==> config.mk <==
export PLATFORM = ihp-sg13g2
export DESIGN_NAME = xram_bridge
export DESIGN_NICKNAME = d
export VERILOG_FILES = /design/src/rtl/xram_bridge_pkg.sv /design/src/rtl/xram_bridge_timer.sv /design/src/rtl/xram_bridge.sv
export SDC_FILE = /design/constraint.sdc
export NUM_CORES = 1
export LEC_CHECK = 0
export ABC_AREA = 1
export BUFFER_PORTS_ARGS = -buffer_cell sg13g2_buf_2
export CAP_MARGIN = 20
export CELL_PAD_IN_SITES_DETAIL_PLACEMENT = 1
export CELL_PAD_IN_SITES_GLOBAL_PLACEMENT = 2
export CORE_MARGIN = 20
export CORE_UTILIZATION = 30
export CTS_CLUSTER_SIZE = 8
export DETAILED_ROUTE_END_ITERATION = 16
export PLACE_DENSITY_LB_ADDON = 0.1
export SYNTH_ARGS = -nofsm -noshare
export SYNTH_HDL_FRONTEND = slang
export SYNTH_SLANG_ARGS = --single-unit
==> constraint.sdc <==
create_clock -name clk -period 1.5 [get_ports clk]
set_input_delay 0.3 -clock clk [delete_from_list [all_inputs] [get_ports clk]]
set_output_delay 0.3 -clock clk [all_outputs]
set_load 0.02 [all_outputs]
==> src/rtl/xram_bridge_pkg.sv <==
// Shared state encoding, default address map and decode helper for the
// MOVX-to-DRAM/RAB bridge.
package xram_bridge_pkg;

   typedef enum logic [1:0] {
      ST_IDLE = 2'd0,
      ST_DRD  = 2'd1,
      ST_RAB  = 2'd2,
      ST_DONE = 2'd3
   } state_t;

   localparam int unsigned XB_DRAM_ADDR_WIDTH = 12;
   localparam logic [15:0] XB_DRAM_BASE       = 16'h0000;
   localparam int unsigned XB_RAB_ADDR_WIDTH  = 9;
   localparam logic [15:0] XB_REG_BASE        = 16'hFE00;
   localparam int unsigned XB_DRAM_RD_LAT     = 1;
   localparam int unsigned XB_RAB_TIMEOUT     = 64;
   localparam logic [7:0]  XB_ERR_RDATA       = 8'hFF;

   // Windows are aligned to their size, so a hit is "upper bits equal".
   function automatic logic in_window(input logic [15:0] addr,
                                      input logic [15:0] base,
                                      input int unsigned width);
      return ((addr ^ base) >> width) == 16'h0000;
   endfunction

endpackage

==> src/rtl/xram_bridge_timer.sv <==
// Loadable saturating down-counter with a zero flag; times both the DRAM
// read latency and the RAB ack timeout.
module xram_bridge_timer
   import xram_bridge_pkg::*;
#(
   parameter int unsigned W = 8
) (
   input  logic         clk,
   input  logic         rst,
   input  logic         load_i,
   input  logic [W-1:0] load_val_i,
   input  logic         dec_i,
   output logic         zero_o
);

   logic [W-1:0] count_q;
   logic [W-1:0] count_d;

   // Next count: load wins over decrement, decrement stops at zero.
   always_comb begin
      count_d = count_q;
      if (load_i) begin
         count_d = load_val_i;
      end else if (dec_i && (count_q != W'(0))) begin
         count_d = count_q - W'(1);
      end else begin
         count_d = count_q;
      end
   end

   // Count register.
   always_ff @(posedge clk or negedge rst) begin
      if (!rst) begin
         count_q <= W'(0);
      end else begin
         count_q <= count_d;
      end
   end

   assign zero_o = (count_q == W'(0));

endmodule

==> src/rtl/xram_bridge.sv <==
// MOVX bridge from the MCU core to local DRAM and the arbitrated register
// access bus, with wait-state handshake, RAB timeout and sticky bus error.
module xram_bridge
   import xram_bridge_pkg::*;
#(
   parameter int unsigned DRAM_ADDR_WIDTH = XB_DRAM_ADDR_WIDTH,
   parameter logic [15:0] DRAM_BASE       = XB_DRAM_BASE,
   parameter int unsigned RAB_ADDR_WIDTH  = XB_RAB_ADDR_WIDTH,
   parameter logic [15:0] REG_BASE        = XB_REG_BASE,
   parameter int unsigned DRAM_RD_LAT     = XB_DRAM_RD_LAT,
   parameter int unsigned RAB_TIMEOUT     = XB_RAB_TIMEOUT
) (
   input  logic                       clk,
   input  logic                       rst,
   input  logic [15:0]                memaddr,
   input  logic                       memwr,
   input  logic                       memrd,
   input  logic [7:0]                 xram_wdata,
   output logic [7:0]                 xram_rdata,
   output logic                       mem_wait,
   output logic                       bus_err,
   input  logic                       bus_err_clr,
   input  logic [7:0]                 dram_rdata,
   output logic [7:0]                 dram_wdata,
   output logic [DRAM_ADDR_WIDTH-1:0] dram_addr,
   output logic                       dram_wr,
   output logic                       dram_rd,
   input  logic                       mcu_rab_ack,
   input  logic [7:0]                 mcu_rab_rdata,
   output logic [7:0]                 mcu_rab_wdata,
   output logic [RAB_ADDR_WIDTH-1:0]  mcu_rab_addr,
   output logic                       mcu_rab_write,
   output logic                       mcu_rab_read
);

   localparam logic [7:0] LAT_LOAD = 8'(DRAM_RD_LAT - 1);
   localparam logic [7:0] TMO_LOAD = 8'(RAB_TIMEOUT - 1);

   state_t                      state_q, state_d;
   logic [7:0]                  rdata_q, rdata_d;
   logic                        err_q, err_d;
   logic [RAB_ADDR_WIDTH-1:0]   rab_addr_q, rab_addr_d;
   logic [7:0]                  rab_wdata_q, rab_wdata_d;
   logic                        rab_rd_q, rab_rd_d;
   logic                        rab_wr_q, rab_wr_d;
   logic [DRAM_ADDR_WIDTH-1:0]  dram_addr_q, dram_addr_d;

   logic       req_s;
   logic       dram_hit_s;
   logic       reg_hit_s;
   logic       err_set_s;
   logic       wait_s;
   logic       dram_wr_s;
   logic       dram_rd_s;
   logic       tmr_load_s;
   logic [7:0] tmr_val_s;
   logic       tmr_dec_s;
   logic       tmr_zero_s;

   assign req_s      = memrd | memwr;
   assign dram_hit_s = in_window(memaddr, DRAM_BASE, DRAM_ADDR_WIDTH);
   assign reg_hit_s  = in_window(memaddr, REG_BASE, RAB_ADDR_WIDTH);

   xram_bridge_timer #(.W(8)) u_timer (
      .clk        (clk),
      .rst        (rst),
      .load_i     (tmr_load_s),
      .load_val_i (tmr_val_s),
      .dec_i      (tmr_dec_s),
      .zero_o     (tmr_zero_s)
   );

   // Next-state, capture and strobe decode; simultaneous rd+wr is a write.
   always_comb begin
      state_d     = state_q;
      rdata_d     = rdata_q;
      rab_addr_d  = rab_addr_q;
      rab_wdata_d = rab_wdata_q;
      rab_rd_d    = rab_rd_q;
      rab_wr_d    = rab_wr_q;
      dram_addr_d = dram_addr_q;
      err_set_s   = 1'b0;
      wait_s      = 1'b0;
      dram_wr_s   = 1'b0;
      dram_rd_s   = 1'b0;
      tmr_load_s  = 1'b0;
      tmr_val_s   = 8'h00;
      tmr_dec_s   = 1'b0;
      case (state_q)
         ST_IDLE: begin
            if (req_s) begin
               err_set_s = memrd & memwr;
               if (dram_hit_s) begin
                  dram_addr_d = memaddr[DRAM_ADDR_WIDTH-1:0];
                  if (memwr) begin
                     dram_wr_s = 1'b1;
                  end else begin
                     dram_rd_s  = 1'b1;
                     wait_s     = 1'b1;
                     tmr_load_s = 1'b1;
                     tmr_val_s  = LAT_LOAD;
                     state_d    = ST_DRD;
                  end
               end else if (reg_hit_s) begin
                  rab_addr_d  = memaddr[RAB_ADDR_WIDTH-1:0];
                  rab_wdata_d = xram_wdata;
                  rab_wr_d    = memwr;
                  rab_rd_d    = ~memwr;
                  wait_s      = 1'b1;
                  tmr_load_s  = 1'b1;
                  tmr_val_s   = TMO_LOAD;
                  state_d     = ST_RAB;
               end else begin
                  err_set_s = 1'b1;
                  if (!memwr) begin
                     rdata_d = XB_ERR_RDATA;
                     wait_s  = 1'b1;
                  end else begin
                     rdata_d = rdata_q;
                  end
               end
            end else begin
               state_d = ST_IDLE;
            end
         end
         ST_DRD: begin
            wait_s    = 1'b1;
            tmr_dec_s = 1'b1;
            err_set_s = req_s;
            if (tmr_zero_s) begin
               rdata_d = dram_rdata;
               state_d = ST_IDLE;
            end else begin
               state_d = ST_DRD;
            end
         end
         ST_RAB: begin
            wait_s    = 1'b1;
            err_set_s = req_s;
            // An ack arriving together with the timeout still completes cleanly.
            if (mcu_rab_ack) begin
               if (rab_rd_q) begin
                  rdata_d = mcu_rab_rdata;
               end else begin
                  rdata_d = rdata_q;
               end
               rab_rd_d = 1'b0;
               rab_wr_d = 1'b0;
               state_d  = ST_DONE;
            end else if (tmr_zero_s) begin
               if (rab_rd_q) begin
                  rdata_d = XB_ERR_RDATA;
               end else begin
                  rdata_d = rdata_q;
               end
               rab_rd_d  = 1'b0;
               rab_wr_d  = 1'b0;
               err_set_s = 1'b1;
               state_d   = ST_DONE;
            end else begin
               tmr_dec_s = 1'b1;
            end
         end
         ST_DONE: begin
            err_set_s = req_s;
            state_d   = ST_IDLE;
         end
         default: begin
            state_d = ST_IDLE;
         end
      endcase
      err_d = err_set_s | (err_q & ~bus_err_clr);
   end

   // Bridge state and latched transaction registers.
   always_ff @(posedge clk or negedge rst) begin
      if (!rst) begin
         state_q     <= ST_IDLE;
         rdata_q     <= 8'h00;
         err_q       <= 1'b0;
         rab_addr_q  <= '0;
         rab_wdata_q <= 8'h00;
         rab_rd_q    <= 1'b0;
         rab_wr_q    <= 1'b0;
         dram_addr_q <= '0;
      end else begin
         state_q     <= state_d;
         rdata_q     <= rdata_d;
         err_q       <= err_d;
         rab_addr_q  <= rab_addr_d;
         rab_wdata_q <= rab_wdata_d;
         rab_rd_q    <= rab_rd_d;
         rab_wr_q    <= rab_wr_d;
         dram_addr_q <= dram_addr_d;
      end
   end

   assign xram_rdata    = rdata_q;
   assign mem_wait      = wait_s;
   assign bus_err       = err_q;
   assign dram_wdata    = xram_wdata;
   assign dram_addr     = (state_q == ST_IDLE) ? memaddr[DRAM_ADDR_WIDTH-1:0] : dram_addr_q;
   assign dram_wr       = dram_wr_s;
   assign dram_rd       = dram_rd_s;
   assign mcu_rab_wdata = rab_wdata_q;
   assign mcu_rab_addr  = rab_addr_q;
   assign mcu_rab_write = rab_wr_q;
   assign mcu_rab_read  = rab_rd_q;

endmodule

==> results of run 1 <==
==> final cells by class <==
type                            instances  area (um2)  area share (%)
Clock buffer                            9       130.6           2.205
Sequential cell                        50        2451           41.38
Inverter                               42       230.4           3.890
Timing Repair Buffer                  131        1199           20.25
Multi-Input combinational cell        198        1880           31.73
Clock inverter                          6       32.66          0.5513
==> cell families (layout without fill, tap and decap cells) <==
kind of cell | count (synthesis) | after routing | synth area share [%]
and+or+nand+nor | 124 | 124 | 21.30
AOI/OAI and AO/OA | 52 | 52 | 10.32
DFF | 50 | 50 | 51.81
buffers and inverters | 60 | 188 | 8.519
xor gates and xnor gates | 5 | 5 | 1.535
muxes | 17 | 17 | 6.524
==> power by group <==
group / internal, mW / total (mW) / switching (mW)
registers: 2.46 / 2.62 / 0.153
logic: 0.681 / 1.67 / 0.992
clock network: 0.234 / 0.552 / 0.318
total: 3.38 / 4.84 / 1.46
==> timing repair <==
action,4_1_cts,5_1_grt
setup endpoints to repair,1,19
hold buffers,0,0
pin swaps,0,2
cloned,0,0
resized for setup,1,5
setup buffers,0,4
==> critical path: stages, from the launching register on <==
cell,delay [ps]
dfrbpq_2,220
nor2_2,80
buf_4,120
nand3_1,120
nor2_2,90
inv_1,50
nand3_1,60
buf_2,110
==> through the flow <==
step / hold slack, ps / power [mW] / TNS, ps
global placement: 280.1 / 4.291 / 0
detailed placement: 281.7 / 4.309 / 0
finish: 240.9 / 4.842 / 0
global route: 231.2 / 5.161 / -0.6911
floorplan: 268.7 / 3.698 / 0
CTS: 229.7 / 4.870 / 0
==> synth_stat cells (all sizes together) <==
library cell / count / area [um2]
and3: 2 / 25.40
xor2: 2 / 29.03
nor3: 4 / 50.80
buf: 18 / 172.4
nand2b: 1 / 9.072
inv: 42 / 230.4
mux2: 17 / 308.4
xnor2: 3 / 43.55
nor2: 26 / 206.8
nand4: 1 / 10.89
nand2: 66 / 486.3
nand3: 22 / 199.6
o21ai: 36 / 326.6
a21oi: 7 / 63.50
nor2b: 2 / 18.14
a22oi: 9 / 97.64
dfrbpq: 50 / 2449
==> worst paths after layout <==
kind                                    start                 end  depth (start not counted)
max in group asynchronous                 rst      dram_addr_q[3]                          3
min in group asynchronous                 rst  u_timer.count_q[0]                          1
min                                memaddr[5]      dram_addr_q[5]                          3
min reg2reg                     xram_rdata[1]       xram_rdata[1]                          2
max reg2reg                u_timer.count_q[0]  u_timer.count_q[4]                          9
max                                state_q[0]            mem_wait                          7
==> sequential cells by signal, indices dropped and copies added (netlist names) <==
register         flops
dram_addr_q         12
mcu_rab_wdata        8
mcu_rab_read         1
mcu_rab_addr         9
xram_rdata           8
state_q              2
mcu_rab_write        1
bus_err              1
u_timer.count_q      8
==> placed cells by master (no fill, tap or decap), types with 3 or more instances in the layout <==
master and n:
buf_1 22, inv_1 47, a22oi_1 9, nand2_1 64, dfrbpq_1 49, buf_2 103, xnor2_1 3, a21oi_1 7
nand3_1 22, buf_4 13, nor2_1 20, mux2_1 17, nor2_2 6, o21ai_1 36
==> routing by layer <==
layer | vias up | GRT usage, %
Metal4 | 0 | 0
Metal3 | 8 | 9.413
Metal2 | 1075 | 14.05
Metal1 | 1281 | -
Metal5 | - | 0
==> summary.md, run 1 <==
| Metric | Value |
|---|---|
| Outcome | finished, final reports clean |
| Metal2 Routed Length | between 6000 and 7000 um |
| Post-Route Skew | a little over 9 ps |
| Register area share after synthesis | 51.81% |
| DRC errors left | 0 |
| VDD IR max | between 0.006 and 0.007 V |
| Die ar. | 27410 um2 |
| # rows | 32 |
| Global placement routability congestion | between 0.5 and 0.6 |
| Post-Route WL | roughly 11000 um |
| Max Used Layer | Metal4 |
| Part of the cycle the worst path needs | ~92% |
| Inst Count DP | 417 |
| Worst-margin pin slew | 245.2 ps |
| Fin. max-slew vios | 0 |
| Share of cells above drive strength 1 | between 20% and 30% |
| TritonCTS clock tree | done |
| Startpoint Class | flop |
| Largest net degree at the start of global routing | 9 |
| Final Util | approximately 40% |
| Number of fill cells | ~1100 |
| WL/cell | about 26 um |
| Root buffer cell | buf_4 |
| Clock Sinks | 50 |
| Hold WC Path Type | input pin to flop |
| Starting Density | between 30% and 40% |
| Final ANT Viol Nets | 0 |
| Initial antenna violation count | 0 |
| Post-route worst setup slack | approximately 110 ps |
| Reg clk slew, reported paths | roughly 60 ps |
| Core footprint | 15150 um2 |
| Io pins | slightly below 100 |
| Worst Path Max Fanout | 6 |
| Vert. Die Dim | between 150 and 200 um |
| Slew Limit Headroom | between 90% and 100% |
| Crit path time final | 1386 ps |
| Nets | 478 |
| Layout overhead on the synthesized area | 25.29% |
| Mapped Nets | between 300 and 400 |
| Flop-to-flop setup slack | about 190 ps |
| Synth Instances | 308 |
| Unique masters post-synth | 24 |
| Critical path arrival | about 1100 ps |
| Well tap count | 0 |
| Setup Viol. Count Final | 0 |
| Endpoints failing hold | 0 |
| Setup crit end kind | primary output |
| Vias in the first global route | approximately 2600 |
| Worst path required time | 1200 ps |
| Syn Area/Cell | 15.35 um2 |
| TritonRoute pass-1 iters | 4 |
| Mapped Area | roughly 4700 um2 |
| Crit Path Class | flop to primary output |
| First-pass GRT wire length | 17500 um |
| Warnings from Yosys | 1 |
| Congestion Overflow GR | 0 |
| Chip width | about 170 um |
| Post-placement cell area | 5706 um2 |
| Max-fanout violation count | 0 |
| Clk buf depth | 2 |
| Fmax | just over 700 MHz |
| Total CTS buffers | 9 |
| GRT Overall Usage | 5.741% |
| Metal4 Routed Length | about 20 um |
| Max Cap Violations | 0 |
| IO Port Bufs | 96 |
| Fin area | between 5000 and 6000 um2 |
| Vias | between 2000 and 2500 |
| Via density | roughly 5.4 |
| Initial DRC Count | 75 |
| Flops & latches, synth | 50 |
| Finished Layout Cells | around 440 |
| DP Wirelength | 9343 um |
| N_diodes | 0 |
| Leak pwr | roughly 560 nW |
| Pwr dens | ~800 nW/um2 |
| H-tree Lvls | 3 |
| Clock latency on the worst-skew pair | ~230 ps |
| Setup slack after placement | 110.8 ps |
| Routed wl Metal3 | about 5300 um |
(Power assumes the default switching activity.)
==> run 2, diff against run 1 <==
--- a/config.mk
+++ b/config.mk
@@ -15,6 +15,7 @@
 export CTS_CLUSTER_SIZE = 8
 export DETAILED_ROUTE_END_ITERATION = 16
 export PLACE_DENSITY_LB_ADDON = 0.1
+export REMOVE_ABC_BUFFERS = 1
 export SYNTH_ARGS = -nofsm -noshare
 export SYNTH_HDL_FRONTEND = slang
 export SYNTH_SLANG_ARGS = --single-unit
==> run 2 against run 1 <==
Clock-buffer cell count unchanged. Clock power increased by 0.9%. Cell count down 0.92%. Setup slack lost 1.6 ps. Routed wire length fell by 0.59%. Combinational power hardly changed. Hold slack worse by 4.6 ps. Register-to-register slack worse by 30 ps. Utilization fell by 0.28 points. First-iteration DRC count is 31% lower. Fmax decreased by 0.12%.
==> summary.md, run 2 (synthesis gave the netlist of run 1 again) <==
| Metric | Value |
|---|---|
| Root buffer cell | buf_4 |
| HP Start | memaddr[7] |
| N_diodes | 0 (unchanged) |
| Io pins | 97 (unchanged) |
| Setup Viol. Count Final | 0 (unchanged) |
| Endpoints failing hold | 0 (unchanged) |
| WP buf/inv | 3 (unchanged) |
| Part of the cycle the worst path needs | 92.50% (+0.11 points) |
| Fin area | 5882 um2 (-0.70%) |
| R2R Path Start | u_timer.count_q[0] |
| Routed wl Metal3 | 5051 um (-4.4%) |
| Post-route worst setup slack | 112.5 ps (-1.629 ps) |
| Hold WC Path Type | input pin to flop |
| # rows | 32 (unchanged) |
| Starting Density | 31.20% (unchanged) |
| Hold worst-path end | dram_addr_q[7] |
| Clock latency on the worst-skew pair | 240 ps (about the same) |
| Total CTS buffers | 9 (unchanged) |
| Critical path depth | 7 (unchanged) |
| Outcome | finished, final reports clean |
| Fin. max-slew vios | 0 (unchanged) |
| Critical path arrival | 1090 ps (about the same) |
| Well tap count | 0 (unchanged) |
| Largest net degree at the start of global routing | 9 (unchanged) |
| Worst Path Max Fanout | 5 (-1) |
| First-pass GRT wire length | 16780 um (-4.1%) |
| Crit path time final | 1387 ps (+1.629 ps) |
| Hold-fix buffer count after cts | 0 (unchanged) |
| Clock Sinks | 50 (unchanged) |
| Setup slack after placement | 86.86 ps (-23.97 ps) |
| Fmax | 720.7 MHz (-0.12%) |
| Final Util | 38.82% (-0.28 points) |
| Hold depth | 3 (unchanged) |
| Worst-margin pin slew | 233.7 ps (-11.54 ps) |
| Fin Setup TNS | 0 ps (unchanged) |
| Via density | 5.354 (-1.3%) |
| Initial DRC Count | 52 (-31%) |
| Post-Route WL | 11410 um (-0.59%) |
| Worst path required time | 1200 ps (about the same) |
| Global placement routability congestion | 0.5050 (-2.0%) |
| Slew Limit Headroom | 90.68% (+0.46 points) |
| WL/cell | 26.42 um (+0.33%) |
| Pwr dens | 819.3 nW/um2 (+0.25%) |
| Crit path cell chain | nor2_2 -> buf_2 -> nand3_1 -> nor2_2 -> inv_1 -> nand3_1 -> buf_2 |
| Slowest CP cell | dfrbpq_1 |
| Initial antenna violation count | 0 (unchanged) |
| Crit Path Class | flop to primary output |
| Core footprint | 15150 um2 (unchanged) |
| Flop-to-flop setup slack | 160 ps (-30 ps) |
| Metal4 Routed Length | 90 um (+350%) |
| Congestion Overflow GR | 0 (unchanged) |
| Layout overhead on the synthesized area | 24.41% |
| Multi-input logic area | 1880 um2 (unchanged) |
| TritonRoute pass-1 iters | 4 (unchanged) |
| Leak pwr | 568.2 nW (+1.3%) |
| Post-Route Skew | 8.379 ps (-0.9485 ps) |
| GRT Overall Usage | 5.575% (-0.17 points) |
| Share of cells above drive strength 1 | 29.86% (+0.045 points) |
| Storage cell area | 2449 um2 (about the same) |
| Most flop-heavy register | dram_addr_q |
| Vias | 2313 (-2.2%) |
| Nets | 474 (-0.84%) |
| Chip width | 165.5 um (unchanged) |
| Startpoint Class | flop |
| IO Port Bufs | 96 (unchanged) |
| Crit path largest cell delay | 220 ps (about the same) |
| Final ANT Viol Nets | 0 (unchanged) |
| Max-fanout violation count | 0 (unchanged) |
| RSZ-0062 raised after global routing | yes |
| Worst Reg-to-Reg Cells | 9 (unchanged) |
| TritonCTS clock tree | done |
| Max Cap Violations | 0 (unchanged) |
| Critical path's top delay family | simple AND/OR/NAND/NOR gates |
| Commonest non-fill, non-tap cell in the layout | buf_2 |
| Vias in the first global route | 2518 (-4.3%) |
| Clk buf depth | 2 (unchanged) |
| Post-placement cell area | 5703 um2 (about the same) |
| Metal2 Routed Length | 6271 um (+1.5%) |
| VDD IR max | 0.01077 V (+77%) |
| Worst r2r dst | u_timer.count_q[5] |
| Reg clk slew, reported paths | 60 ps (about the same) |
| Max FFs per register | 12 (unchanged) |
| Number of fill cells | 1114 (-1.7%) |
| H-tree Lvls | 3 (unchanged) |
| DRC errors left | 0 (unchanged) |
| Setup crit end kind | primary output |
| Die ar. | 27410 um2 (unchanged) |
| DP Wirelength | 9038 um (-3.3%) |
| Vert. Die Dim | 165.5 um (unchanged) |
| Most frequent cells in the layout | buf_2, nand2_1, dfrbpq_1, inv_1, o21ai_1 |
## run 2: how the worst max path moves through the flow
stage                     start            endpoint  slack, ps
global placement    memaddr[11]     mcu_rab_addr[3]        100
global route         state_q[0]        dram_addr[4]        -10
finish               state_q[0]            mem_wait        110
floorplan            state_q[0]          state_q[0]       -140
CTS                  state_q[0]            mem_wait         30
detailed placement  memaddr[13]  u_timer.count_q[2]         90
## run 2: final cells by class
cell class / count / area share, %
Multi-Input combinational cell: 198 / 31.96
Timing Repair Buffer: 127 / 19.68
Sequential cell: 50 / 41.64
Clock inverter: 6 / 0.5552
Inverter: 42 / 3.948
Clock buffer: 9 / 2.221
## run 2: what timing repair did
action,in CTS,in global routing
pin swaps,0,2
resized for setup,1,3
hold endpoints to repair,0,0
setup endpoints to repair,1,15
setup buffers,0,1
## run 2: metal layers
metal   global-route usage, %  vias to the layer above  part of all wire (%)
Metal4                      0                        0                  0.79
Metal3                  9.100                       14                    44
Metal1                      -                     1275                     -
Metal5                      0                        -                     0
Metal2                  13.69                     1024                    55
## run 2: stage by stage
stage / power [mW] / std cells / hold slack [ps]
final: 4.820 / 432 / 236.3
after global routing: 5.130 / 432 / 218.0
after CTS: 4.891 / 431 / 224.7
after global placement: 4.309 / 416 / 278.8
after detailed placement: 4.320 / 416 / 280.5
after floorplan: 3.618 / 290 / 269.9
## run 2: worst min-delay path, delay by kind of cell
| family | cells | cell delay, ps |
|---|---|---|
| AOI/OAI and AO/OA | 1 | 40 |
| and+or+nand+nor | 1 | 40 |
| buffers and inverters | 1 | 70 |
## run 2: report_power, final
part / internal (mW) / switching (mW)
Clock: 0.234 / 0.322
Combinational: 0.671 / 0.982
Sequential: 2.46 / 0.148
